$ cat src/rtl/adc_sample_scheduler_pkg.sv
// Shared definitions for the ADC sample scheduler: FSM encoding, the default
// timeout and the width helper for the timeout counter.
package adc_sample_scheduler_pkg;

    typedef enum logic [2:0] {
        S_IDLE      = 3'd0,
        S_CONV      = 3'd1,
        S_WAIT_ADC  = 3'd2,
        S_ISSUE     = 3'd3,
        S_WAIT_PROC = 3'd4,
        S_HOLD      = 3'd5,
        S_WAIT_PER  = 3'd6
    } state_t;

    localparam int TMO_CYC_DEFAULT = 64;

    // The timeout counter is loaded with TMO_CYC-2, so clog2(TMO_CYC) bits suffice.
    function automatic int tmo_timer_w(input int cyc);
        return (cyc < 4) ? 2 : $clog2(cyc);
    endfunction

endpackage

$ cat src/rtl/adc_sample_scheduler_timer.sv
// Loadable down-counter that stops at zero; zero is a combinational flag on the
// current count so the FSM can act in the same cycle the count runs out.
module adc_sample_scheduler_timer #(
    parameter int W = 16
) (
    input  logic         clk,
    input  logic         rst,
    input  logic         load,
    input  logic [W-1:0] load_val,
    output logic         zero
);

    logic [W-1:0] count;

    always_ff @(posedge clk or negedge rst) begin
        if (!rst) begin
            count <= '0;
        end else if (load) begin
            count <= load_val;
        end else if (count != '0) begin
            count <= count - W'(1);
        end
    end

    assign zero = (count == '0);

endmodule

$ cat src/rtl/adc_sample_scheduler.sv
// Sequences ADC conversions at a programmed period, forwards each sample to the
// ln processor and hands its result downstream over valid/ready.
module adc_sample_scheduler
    import adc_sample_scheduler_pkg::*;
#(
    parameter int DATA_W  = 16,
    parameter int PER_W   = 16,
    parameter int CNT_W   = 10,
    parameter int TMO_CYC = TMO_CYC_DEFAULT
) (
    input  logic              clk,
    input  logic              rst,
    input  logic              start,
    input  logic              stop,
    input  logic [PER_W-1:0]  period,
    input  logic [CNT_W-1:0]  burst_len,
    output logic              adc_convst,
    input  logic              adc_drdy,
    input  logic [DATA_W-1:0] adc_data_in,
    output logic [DATA_W-1:0] adc_data,
    output logic              valid_in,
    input  logic              proc_wr_en,
    input  logic [DATA_W-1:0] proc_result,
    output logic              res_valid,
    input  logic              res_ready,
    output logic [DATA_W-1:0] res_data,
    output logic              busy,
    output logic              done,
    output logic [CNT_W-1:0]  sample_cnt,
    output logic              overrun,
    output logic              timeout_err
);

    localparam int              TMO_W    = tmo_timer_w(TMO_CYC);
    localparam logic [TMO_W-1:0] TMO_LOAD = TMO_W'((TMO_CYC > 2) ? TMO_CYC - 2 : 0);

    state_t            state;
    logic [PER_W-1:0]  period_r;
    logic [CNT_W-1:0]  burst_r;
    logic              stop_pend;
    logic              ovr_seen;

    logic              per_zero;
    logic              tmo_zero;
    logic              tmo_load;
    logic              per_load;
    logic [PER_W-1:0]  per_src;
    logic [PER_W-1:0]  per_load_val;

    logic              start_ok;
    logic              accept;
    logic              burst_hit;
    logic              burst_next;
    logic              finish_wp;
    logic              rearm_wp;
    logic              rearm_hold;
    logic              in_sample;

    always_comb begin
        start_ok   = (state == S_IDLE) && start && !stop;
        accept     = (state == S_HOLD) && res_ready;
        burst_hit  = (burst_r != '0) && (sample_cnt == burst_r);
        burst_next = (burst_r != '0) && ((sample_cnt + CNT_W'(1)) == burst_r);
        finish_wp  = (state == S_WAIT_PER) && (stop_pend || burst_hit);
        rearm_wp   = (state == S_WAIT_PER) && !(stop_pend || burst_hit) && per_zero;
        // A sample that overran its slot goes straight to the next conversion.
        rearm_hold = accept && per_zero && !stop_pend && !burst_next;
        in_sample  = (state == S_WAIT_ADC) || (state == S_ISSUE) ||
                     (state == S_WAIT_PROC) || (state == S_HOLD);
    end

    // The period timer is loaded on the edge that enters CONV, so it spans
    // exactly 'period' cycles from one convst pulse to the next.
    always_comb begin
        per_load     = start_ok || rearm_wp || rearm_hold;
        per_src      = start_ok ? period : period_r;
        per_load_val = (per_src == '0) ? '0 : per_src - PER_W'(1);
        tmo_load     = (state == S_CONV) || (state == S_ISSUE);
    end

    adc_sample_scheduler_timer #(.W(PER_W)) u_period_timer (
        .clk      (clk),
        .rst      (rst),
        .load     (per_load),
        .load_val (per_load_val),
        .zero     (per_zero)
    );

    adc_sample_scheduler_timer #(.W(TMO_W)) u_timeout_timer (
        .clk      (clk),
        .rst      (rst),
        .load     (tmo_load),
        .load_val (TMO_LOAD),
        .zero     (tmo_zero)
    );

    always_ff @(posedge clk or negedge rst) begin
        if (!rst) begin
            state       <= S_IDLE;
            period_r    <= '0;
            burst_r     <= '0;
            stop_pend   <= 1'b0;
            ovr_seen    <= 1'b0;
            adc_convst  <= 1'b0;
            adc_data    <= '0;
            valid_in    <= 1'b0;
            res_valid   <= 1'b0;
            res_data    <= '0;
            busy        <= 1'b0;
            done        <= 1'b0;
            sample_cnt  <= '0;
            overrun     <= 1'b0;
            timeout_err <= 1'b0;
        end else begin
            adc_convst  <= 1'b0;
            valid_in    <= 1'b0;
            done        <= 1'b0;
            overrun     <= 1'b0;
            timeout_err <= 1'b0;

            if (stop && (state != S_IDLE)) begin
                stop_pend <= 1'b1;
            end

            if (in_sample && per_zero && !ovr_seen) begin
                overrun  <= 1'b1;
                ovr_seen <= 1'b1;
            end

            case (state)
                S_IDLE: begin
                    stop_pend <= 1'b0;
                    if (start_ok) begin
                        period_r   <= period;
                        burst_r    <= burst_len;
                        sample_cnt <= '0;
                        ovr_seen   <= 1'b0;
                        adc_convst <= 1'b1;
                        busy       <= 1'b1;
                        state      <= S_CONV;
                    end
                end
                S_CONV: begin
                    state <= S_WAIT_ADC;
                end
                S_WAIT_ADC: begin
                    if (adc_drdy) begin
                        adc_data <= adc_data_in;
                        valid_in <= 1'b1;
                        state    <= S_ISSUE;
                    end else if (tmo_zero) begin
                        timeout_err <= 1'b1;
                        state       <= S_WAIT_PER;
                    end
                end
                S_ISSUE: begin
                    state <= S_WAIT_PROC;
                end
                S_WAIT_PROC: begin
                    if (proc_wr_en) begin
                        res_data  <= proc_result;
                        res_valid <= 1'b1;
                        state     <= S_HOLD;
                    end else if (tmo_zero) begin
                        timeout_err <= 1'b1;
                        state       <= S_WAIT_PER;
                    end
                end
                S_HOLD: begin
                    if (accept) begin
                        res_valid  <= 1'b0;
                        sample_cnt <= sample_cnt + CNT_W'(1);
                        if (rearm_hold) begin
                            ovr_seen   <= 1'b0;
                            adc_convst <= 1'b1;
                            state      <= S_CONV;
                        end else begin
                            state <= S_WAIT_PER;
                        end
                    end
                end
                S_WAIT_PER: begin
                    if (finish_wp) begin
                        stop_pend <= 1'b0;
                        busy      <= 1'b0;
                        done      <= 1'b1;
                        state     <= S_IDLE;
                    end else if (rearm_wp) begin
                        ovr_seen   <= 1'b0;
                        adc_convst <= 1'b1;
                        state      <= S_CONV;
                    end
                end
                default: begin
                    busy  <= 1'b0;
                    state <= S_IDLE;
                end
            endcase
        end
    end

endmodule

$ cat config.mk
export PLATFORM = ihp-sg13g2
export DESIGN_NAME = adc_sample_scheduler
export DESIGN_NICKNAME = d
export VERILOG_FILES = /design/src/rtl/adc_sample_scheduler_pkg.sv /design/src/rtl/adc_sample_scheduler_timer.sv /design/src/rtl/adc_sample_scheduler.sv
export SDC_FILE = /design/constraint.sdc
export NUM_CORES = 1
export LEC_CHECK = 0
export BUFFER_PORTS_ARGS = -buffer_cell sg13g2_buf_2
export CORE_MARGIN = 18
export CORE_UTILIZATION = 55
export CTS_CLUSTER_SIZE = 5
export DETAILED_ROUTE_END_ITERATION = 16
export GPL_TIMING_DRIVEN = 0
export PLACE_DENSITY = 0.88
export SLEW_MARGIN = 20
export SYNTH_ARGS = -nofsm -noshare
export SYNTH_HDL_FRONTEND = slang
export SYNTH_SLANG_ARGS = --single-unit
$ cat constraint.sdc
create_clock -name clk -period 4.5 [get_ports clk]
set_clock_uncertainty 0.05 [all_clocks]
set_input_delay 0.9 -clock clk [delete_from_list [all_inputs] [get_ports clk]]
set_output_delay 0.9 -clock clk [all_outputs]
set_load 0.05 [all_outputs]
# Word level (Yosys, flattened, before mapping)
# Index checks and enable logic that the tools add are counted.
[totals] ff_bits=102 input_bits=65 out_inout_bits=49 word_cells=130
[classes] add_sub_neg=4 n_eq_ne=13 mux=49 bitwise=1 reduce_logical=46
[ops] operator="two-way mux 16 bit" n=4
[ops] operator="logical NOT 16 bit" n=2
[ops] operator="subtractor 16 x 1 -> 16 bit (second input constant)" n=2
[ops] operator="two-way mux 1 bit" n=25
[ops] operator="two-way mux 3 bit" n=8
[ops] operator="one-hot mux 3 bit (7 select lines)" n=1
[ops] operator="equality test 10 bit" n=2
[ops] operator="two-way mux 10 bit" n=2
[ops] operator="one-hot mux 10 bit (2 select lines)" n=1
[ops] operator="nonzero test 16 bit" n=1
[ops] operator="logical AND 1 bit" n=14
[ops] operator="two-way mux 6 bit" n=2
[ops] operator="AND reduction 3 bit" n=4
[ops] operator="adder 10 x 1 -> 10 bit (second input constant)" n=1
[ops] operator="nonzero test 10 bit" n=1
[ops] operator="equality test 3 bit (second input constant)" n=3
[ops] operator="one-hot mux 1 bit (3 select lines)" n=3
[ops] operator="inequality test 2 bit (second input constant)" n=4
[ops] operator="nonzero test 2 bit" n=4
[ops] operator="logical OR 1 bit" n=7
[ops] operator="equality test 3 x 2 -> 1 bit (second input constant)" n=2
[ops] operator="logical NOT 6 bit" n=1
[ops] operator="one-hot mux 1 bit (2 select lines)" n=3
[ops] operator="AND reduction 2 bit" n=3
[ops] operator="9 further kinds" n=13

# Depth between registers and ports, before layout
# Gate-level depths: netlist of run 1.
[logic_depth] depth_word=10 depth_mapped=12

# By module
# From an unflattened synthesis of run 1, not the netlist that was laid out.
[hier_totals] hier_cells=544 area_unflattened_um2=10004.4
[by_module_without_submodules] module="adc_sample_scheduler" n_inst=1 cells_each=404 area_per_inst_um2=7781.8 seq_area_each_um2=3919.1
[by_module_without_submodules] module="adc_sample_scheduler_timer at u_period_timer" n_inst=1 cells_each=107 area_per_inst_um2=1638.4 seq_area_each_um2=783.8
[by_module_without_submodules] module="adc_sample_scheduler_timer at u_timeout_timer" n_inst=1 cells_each=33 area_per_inst_um2=584.2 seq_area_each_um2=293.9

# Worst setup path before layout of run 1
# OpenSTA, ideal clock, no wires.
[synth_timing] path_type="input -> register" start="input port period[3]" end="register u_period_timer.count[14]" setup_ns=0.122 t_arrival_ns=2.074 slack_ns=2.254 stages=10 n_path_buf=3 path_cell_list="or4_1 -> buf_1 -> nor4_1 -> mux2_1 -> buf_2 -> nand4_1 -> buf_2 -> or3_1 -> mux2_1 -> mux2_1"
[synth_between] elab_chain_len=4 word_cells_on_any_way=5
[synth_rtl] element="from (decl)" line="adc_sample_scheduler.sv:15" text="input logic [PER_W-1:0] period,"
[synth_rtl] element="two-way mux 16 bit *" line="adc_sample_scheduler.sv:76" text="per_src = start_ok ? period : period_r;"
[synth_rtl] element="subtractor 16 x 1 -> 16 bit or logical NOT 16 bit (tied branches)" line="adc_sample_scheduler.sv:77" text="per_load_val = (per_src == '0) ? '0 : per_src - PER_W'(1);"
[synth_rtl] element="two-way mux 16 bit *" line="adc_sample_scheduler.sv:77"
[synth_rtl] element="two-way mux 16 bit *" line="adc_sample_scheduler_timer.sv:18" text="end else if (load) begin"
[synth_rtl] element="to (signal assigned)" line="adc_sample_scheduler_timer.sv:19" text="count <= load_val;"
[synth_rtl] element="to (signal assigned)" line="adc_sample_scheduler_timer.sv:21" text="count <= count - W'(1);"
[synth_rtl] element="to (decl)" line="adc_sample_scheduler_timer.sv:13" text="logic [W-1:0] count;"
# Every way passes the cells marked *; elsewhere a longest branch is shown, timed or not.
# A chain may end at the register's enable or synchronous reset.

# Worst setup path in the final report of run 1
[layout_timing] start="input port stop" end="register u_period_timer.count[1]"
[layout_between] elab_chain_len=6 word_cells_on_any_way=10
[layout_rtl] element="from (decl)" line="adc_sample_scheduler.sv:14" text="input logic stop,"
[layout_rtl] element="logical NOT 1 bit *" line="adc_sample_scheduler.sv:60" text="start_ok = (state == S_IDLE) && start && !stop;"
[layout_rtl] element="logical AND 1 bit *" line="adc_sample_scheduler.sv:60"
[layout_rtl] element="two-way mux 16 bit" line="adc_sample_scheduler.sv:76"
[layout_rtl] element="subtractor 16 x 1 -> 16 bit or logical NOT 16 bit (tied branches)" line="adc_sample_scheduler.sv:77"
[layout_rtl] element="two-way mux 16 bit" line="adc_sample_scheduler.sv:77"
[layout_rtl] element="two-way mux 16 bit" line="adc_sample_scheduler_timer.sv:18"
# Marked as above.

==> metrics.md, run 1 <==
| Metric | Value |
|---|---|
| IO Port Bufs | 113 |
| Syn avg cell area | 18.9 µm² |
| HP Class | register to register |
| Worst Min Path Start | ovr_seen |
| Die height | 168 µm |
| Slowest cell delay on critical path | 0.17 ns |
| 1st-iter DRT viols | 273 |
| Final core utilization | 66.8% |
| Initial Util | 56.8% |
| Critical Path AT | 2.68 ns |
| R2r startpoint | state[2] |
| Pleak | 432 nW |
| Yosys cell types | 33 |
| Crit-path slowest cell | or3_1 |
| H-Tree Depth | 4 |
| Clock Tree Buf Depth | 2 |
| Post-place instance area | 10800 µm² |
| Hold_ws | 0.196 ns |
| Peak supply drop | 5730 µV |
| Fin Setup TNS | 0 ns |
| Initial antenna violation count | 0 |
| Yosys reg bits | 102 |
| Synth Cell Area | 9590 µm² |
| Minimum clock period | 2.51 ns |
| Pins over their slew limit | 0 |
| Sequential share of the synthesized area | 52.1% |
| Fin area | 11300 µm² |
| Dpl hpwl | 14.6 mm |
| Status | finished with violations |
| Setup WS pre-CTS | 1.63 ns |
| Final WL | 18.6 mm |
| DRT Metal2 WL | 9.25 mm |
| Crit path max fanout | 8 |
| I/O pin cnt | 114 |
| CP Data Required Time | 4.67 ns |
| Crit path buffers/inverters | 7 |
| Final Hold Vio Count | 0 |
| CP Capture Type | register |
| CP startpoint | stop |
| FF-to-FF setup slack | 2.35 ns |
| Final period util | 55.8% |
| Setup-failing EPs final | 0 |
| Residual DRC count | 0 |
| N_taps | 0 |
| Global route total overflow | 0 |
| Routed length on Metal3 | 8.37 mm |
| Slew HR | 85.7% |
| Ant. Diodes | 0 |
| Setup Fix Bufs, Post-CTS | 0 |
| DRT antenna net count | 0 |
| Cell chain of the critical path | buf_2 -> nand2b_1 -> or3_1 -> buf_1 -> buf_2 -> buf_1 -> a21oi_1 -> nand4_1 -> buf_2 -> nor2b_2 -> buf_2 -> buf_1 -> nor2_1 -> mux2_1 |
| Ys flop type | dfrbpq_1 |
| Total number of vias | 4252 |
| CTS Buf Count | 17 |
| Max_cap viols | 0 |
| Cells after Synth | 508 |
| Placer Congestion | 0.547 |
| Largest net degree at the start of global routing | 17 |
| Max-fanout violation count | 1 |
| Failing checks | max-fanout violations |
| Ys Warns | 1 |
| CTS clk-pin slew, worst paths | 0.04 ns |
| Worst Tran Pin Value | 0.357 ns |
| Clock latency on the worst-skew pair | 0.34 ns |
| Top cell family by delay on the critical path | buffers and inverters |
| Setup ws final | 1.99 ns |
| Layout net count | 736 |
| Hold_buf cts | 0 |
| Root Driver | buf_4 |
| Full die area | 28200 µm² |
| CP Class | primary input to register |
| Top cell by count, worst path | buf_2 |
| Vias in the first global route | 4404 |
| Die width | 168 µm |
| DR WL/cell | 27.4 µm |
| # resized after CTS | 0 |
| RSZ-0062 raised after global routing | no |
| # rows | 34 |
| Vias per cell | 6.26 |
| Core Area | 16900 µm² |
| PD cells | 330 nW/µm² |
| Critical path launch point type | primary input |
| Detailed Routing Iterations Pass 1 | 7 |
| CTS sink cnt | 102 |
| CTS tree | built |
| Fraction of layout cells with a size suffix above 1 | 21.6% |
| First-pass GRT wire length | 29.2 mm |
| Peak Freq | 0.398 GHz |
| Metal4 WL post-DR | 929 µm |
| Syn-to-layout area delta | 17.7% |
| Syn nets | 573 |
| GRT Total Usage | 8.99% |
## path summary, 6_finish.rpt
path,end,cells after the start
worst max register to register,u_period_timer.count[1],14
worst min register to register,overrun,1
max in group asynchronous,burst_r[9],5
worst min-delay path,overrun,1
worst max-delay path,u_period_timer.count[1],14
min in group asynchronous,adc_data[1],3
## layer usage
layer / share of wire, % / up-vias / track usage [%]
Metal1: - / 2173 / -
Metal5: 0.17 / - / 0
Metal3: 45 / 154 / 14.1
Metal2: 50 / 1922 / 22.3
Metal4: 5.0 / 3 / 0.599
## power breakdown
part           total (mW)  internal (mW)  switching, mW
Sequential           1.93           1.77          0.161
Clock               0.498          0.275          0.223
Combinational        1.29          0.550          0.742
## kinds of logic after synthesis
kind of cell | share of synthesized area (%)
xor+xnor | 5.75
buf+inv | 4.82
compound gates | 6.39
flops | 52.1
simple gates | 16.9
mux | 14.0
## flip-flops by register name, indices dropped and copies added (netlist names)
signal,cells
done,1
sample_cnt,10
burst_r,10
period_r,16
res_valid,1
ovr_seen,1
valid_in,1
stop_pend,1
timeout_err,1
busy,1
adc_data,16
res_data,16
state,3
u_timeout_timer.count,6
u_period_timer.count,16
adc_convst,1
overrun,1
## cell usage in the layout (no fill, tap or decap), types with 17 or more instances in the layout
cell type and instances:
nand2_1 23, mux2_1 74, dfrbpq_1 102, nor2_1 41, o21ai_1 24, buf_1 58, a21oi_1 25, nor3_1 17
xor2_1 23, inv_1 30, buf_2 121
## cell type report
| class | instances | area (µm²) |
|---|---|---|
| plain buffers | 38 | 343 |
| clock buffers | 17 | 392 |
| clock inverters | 10 | 54.4 |
| fillers | 778 | 5610 |
| inverters | 21 | 120 |
| multi-input cells | 347 | 4130 |
| flip-flops and latches | 102 | 5000 |
| repair buffers | 144 | 1250 |
## Yosys cell counts (9+ instances only)
library cell | n | area [µm²]
a21oi_1 | 25 | 227
buf_1 | 27 | 196
dfrbpq_1 | 102 | 5000
inv_1 | 20 | 109
mux2_1 | 74 | 1340
nand2_1 | 23 | 167
nand2b_1 | 14 | 127
nand3_1 | 12 | 109
nand4_1 | 10 | 109
nor2_1 | 41 | 298
nor3_1 | 17 | 154
nor4_1 | 9 | 98.0
o21ai_1 | 24 | 218
xnor2_1 | 15 | 218
xor2_1 | 23 | 334
## per-stage QoR
| stage | cells | total power, mW |
|---|---|---|
| 6_report | 679 | 3.72 |
| 5_1_grt | 679 | 3.90 |
| 4_1_cts | 679 | 3.73 |
| 3_5_place_dp | 652 | 3.22 |
| 3_3_place_gp | 621 | 3.15 |
| 2_1_floorplan | 508 | 2.86 |
No activity file was read; power rests on OpenSTA's default activity.
==> run 2: changes to the inputs <==
--- a/config.mk
+++ b/config.mk
@@ -5,13 +5,14 @@
 export SDC_FILE = /design/constraint.sdc
 export NUM_CORES = 1
 export LEC_CHECK = 0
+export ABC_AREA = 1
 export BUFFER_PORTS_ARGS = -buffer_cell sg13g2_buf_2
 export CORE_MARGIN = 18
 export CORE_UTILIZATION = 55
 export CTS_CLUSTER_SIZE = 5
 export DETAILED_ROUTE_END_ITERATION = 16
 export GPL_TIMING_DRIVEN = 0
-export PLACE_DENSITY = 0.88
+export PLACE_DENSITY = 0.89
 export SLEW_MARGIN = 20
 export SYNTH_ARGS = -nofsm -noshare
 export SYNTH_HDL_FRONTEND = slang
==> constraint.sdc (replaced) <==
create_clock -name clk -period 2.5 [get_ports clk]
set_clock_uncertainty 0.05 [all_clocks]
set_input_delay 0.5 -clock clk [delete_from_list [all_inputs] [get_ports clk]]
set_output_delay 0.5 -clock clk [all_outputs]
set_load 0.05 [all_outputs]
==> metrics.md, run 2 <==
| Metric | Value |
|---|---|
| Initial Util | 57.0% |
| CP Class | register to register |
| DRT antenna net count | 0 |
| Yosys cell types | 31 |
| Post-synthesis simple-gate area fraction | 19.4% |
| RSZ-0062 raised after global routing | yes |
| Die height | 165 µm |
| Die width | 165 µm |
| Setup-failing EPs final | 0 |
| Ys flop type | dfrbpq_1 |
| Core Area | 16000 µm² |
| Total number of vias | 4210 |
| Largest family of logic cells by synthesized area | simple AND/OR/NAND/NOR gates |
| Pins over their slew limit | 0 |
| Final core utilization | 68.6% |
| Pleak | 393 nW |
| GRT Total Usage | 8.98% |
| Syn nets | 591 |
| CP Capture Type | register |
| Clock latency on the worst-skew pair | 0.34 ns |
| Residual DRC count | 0 |
| Yosys reg bits | 102 |
| Crit path buffers/inverters | 12 |
| Critical Path AT | 2.52 ns |
| Slew HR | 83.9% |
| First-pass GRT wire length | 27.7 mm |
| Ant. Diodes | 0 |
| Synth Cell Area | 9100 µm² |
| 1st-iter DRT viols | 264 |
| Yosys top cell area share | 54.9% |
| Detailed Routing Iterations Pass 1 | 4 |
| Post-synthesis xor/xnor area fraction | 4.15% |
| Sequential share of the synthesized area | 54.9% |
| Ys Warns | 1 |
| Dpl hpwl | 14.0 mm |
| Failing checks | max-fanout violations |
| CTS sink cnt | 102 |
| Layout net count | 772 |
| Crit path max fanout | 8 |
| Global route total overflow | 0 |
| Top cell by count, worst path | buf_1 |
| Slowest cell delay on critical path | 0.19 ns |
| Largest net degree at the start of global routing | 17 |
| Final Hold Vio Count | 0 |
| Largest area contributor in the netlist | dfrbpq_1 |
| Worst Tran Pin Value | 0.404 ns |
| Initial antenna violation count | 0 |
| Vias per cell | 5.89 |
| Fin area | 11000 µm² |
| Critical path launch point type | register |
| I/O pin cnt | 114 |
| H-Tree Depth | 4 |
| # rows | 33 |
| Crit-path slowest cell | dfrbpq_1 |
| Full die area | 27100 µm² |
| CTS Buf Count | 17 |
| Root Driver | buf_4 |
| CTS clk-pin slew, worst paths | 0.04 ns |
| Syn-to-layout area delta | 20.4% |
| IO Port Bufs | 113 |
| Placer Congestion | 0.473 |
| Multiplexer share of the synthesized area | 7.57% |
| Cell chain of the critical path | buf_8 -> nor2_2 -> nand3_1 -> buf_4 -> buf_16 -> buf_2 -> buf_1 -> buf_1 -> buf_1 -> buf_1 -> buf_1 -> buf_2 -> nand2_2 -> buf_2 -> buf_1 -> a21oi_1 -> nand2b_2 |
| PD cells | 608 nW/µm² |
| Status | finished with violations |
| CTS tree | built |
| Final period util | 94.0% |
| Max-fanout violation count | 1 |
| Most frequent cell after synthesis | dfrbpq_1 |
| Commonest non-fill, non-tap cell in the layout | buf_2 |
| Fraction of layout cells with a size suffix above 1 | 23.8% |
| Max_cap viols | 0 |
| HP Class | register to register |
| Syn avg cell area | 17.3 µm² |
| Highest-count cells in the layout ignoring fill and taps | buf_2 (123), dfrbpq_1 (101), inv_1 (69) |
| Minimum clock period | 2.35 ns |
| Largest cells by area after synthesis | dfrbpq_1 (55%), mux2_1 (7.6%), nor2_1 (4.5%) |
| Commonest cells in the netlist | dfrbpq_1 (102), inv_1 (59), nor2_1 (57) |
| DR WL/cell | 25.0 µm |
| Clock Tree Buf Depth | 2 |
| Peak supply drop | 9810 µV |
| Peak Freq | 0.425 GHz |
| Vias in the first global route | 4152 |
| Final WL | 17.9 mm |
| Cells after Synth | 526 |
| N_taps | 0 |
| Compound-Gate Fraction of Synth Area | 8.25% |
| CP Data Required Time | 2.67 ns |
| Top cell family by delay on the critical path | buffers and inverters |
| Post-place instance area | 10300 µm² |
run 2: cell types whose count changed after synthesis, sizes merged, moves of 9 or more:
cell / delta
inv: +41
mux2: -36
nand2: +28
buf: -23
nor2: +21
xor2: -19
nand3: +14
nand2b: +12
nor4: -11
a21oi: +10
nor3: +9
o21ai: +9
run 2: final cells by class:
class	instances	area (µm²)
Sequential cell	102	5000
Fill cell	738	5020
Multi-Input combinational cell	347	3600
Timing Repair Buffer	162	1400
Clock inverter	10	54.4
Buffer	15	181
Inverter	62	343
Clock buffer	17	392
run 2: where the power goes:
group,internal [mW],switching [mW]
Clock,0.495,0.419
Sequential,3.20,0.274
Combinational,0.899,1.39
Total,4.59,2.08
run 2: repair_timing:
action                                  CTS  global route
gates resized for setup                   1             7
hold buffers                              0             0
setup buffers                             6            13
pin swaps                                 3             8
endpoints found under the setup margin   16            19
run 2: cell families (layout without fill, tap and decap cells):
group	count (synthesis)	in the layout
multiplexers	38	38
XOR/XNOR	26	26
buffers and inverters	77	266
AO/OA/AOI/OAI	77	77
flip-flops	102	102
AND/OR/NAND/NOR	206	206
run 2: final timing paths:
| check | startpoint | to | slack [ns] | cells after the start |
|---|---|---|---|---|
| max | state[0] | u_period_timer.count[9] | 0.15 | 17 |
| min | ovr_seen | overrun | 0.22 | 1 |
| max reg2reg | state[0] | u_period_timer.count[9] | 0.15 | 17 |
| min reg2reg | ovr_seen | overrun | 0.22 | 1 |
| max in group asynchronous | rst | timeout_err | 1.22 | 5 |
| min in group asynchronous | rst | u_period_timer.count[5] | 0.42 | 2 |
run 2: layer usage:
metal / vias up / GRT usage [%] / routed length (µm)
Metal4: 2 / 0.0850 / 737
Metal5: - / 0 / 29
Metal2: 1909 / 23.9 / 9440
Metal1: 2177 / - / -
Metal3: 122 / 13.2 / 7690
run 2: per-stage QoR:
stage          setup slack (ns)  TNS [ns]  power (mW)  instances  hold WS [ns]
4_1_cts                  0.0170         0        6.67        702         0.218
3_5_place_dp             -0.735    -10.52        5.74        669         0.208
3_3_place_gp             -0.319     -4.40        5.61        639         0.203
5_1_grt                 -0.0322    -0.151        7.00        715         0.225
6_report                  0.150         0        6.67        715         0.216
2_1_floorplan            0.0940         0        5.10        526         0.181
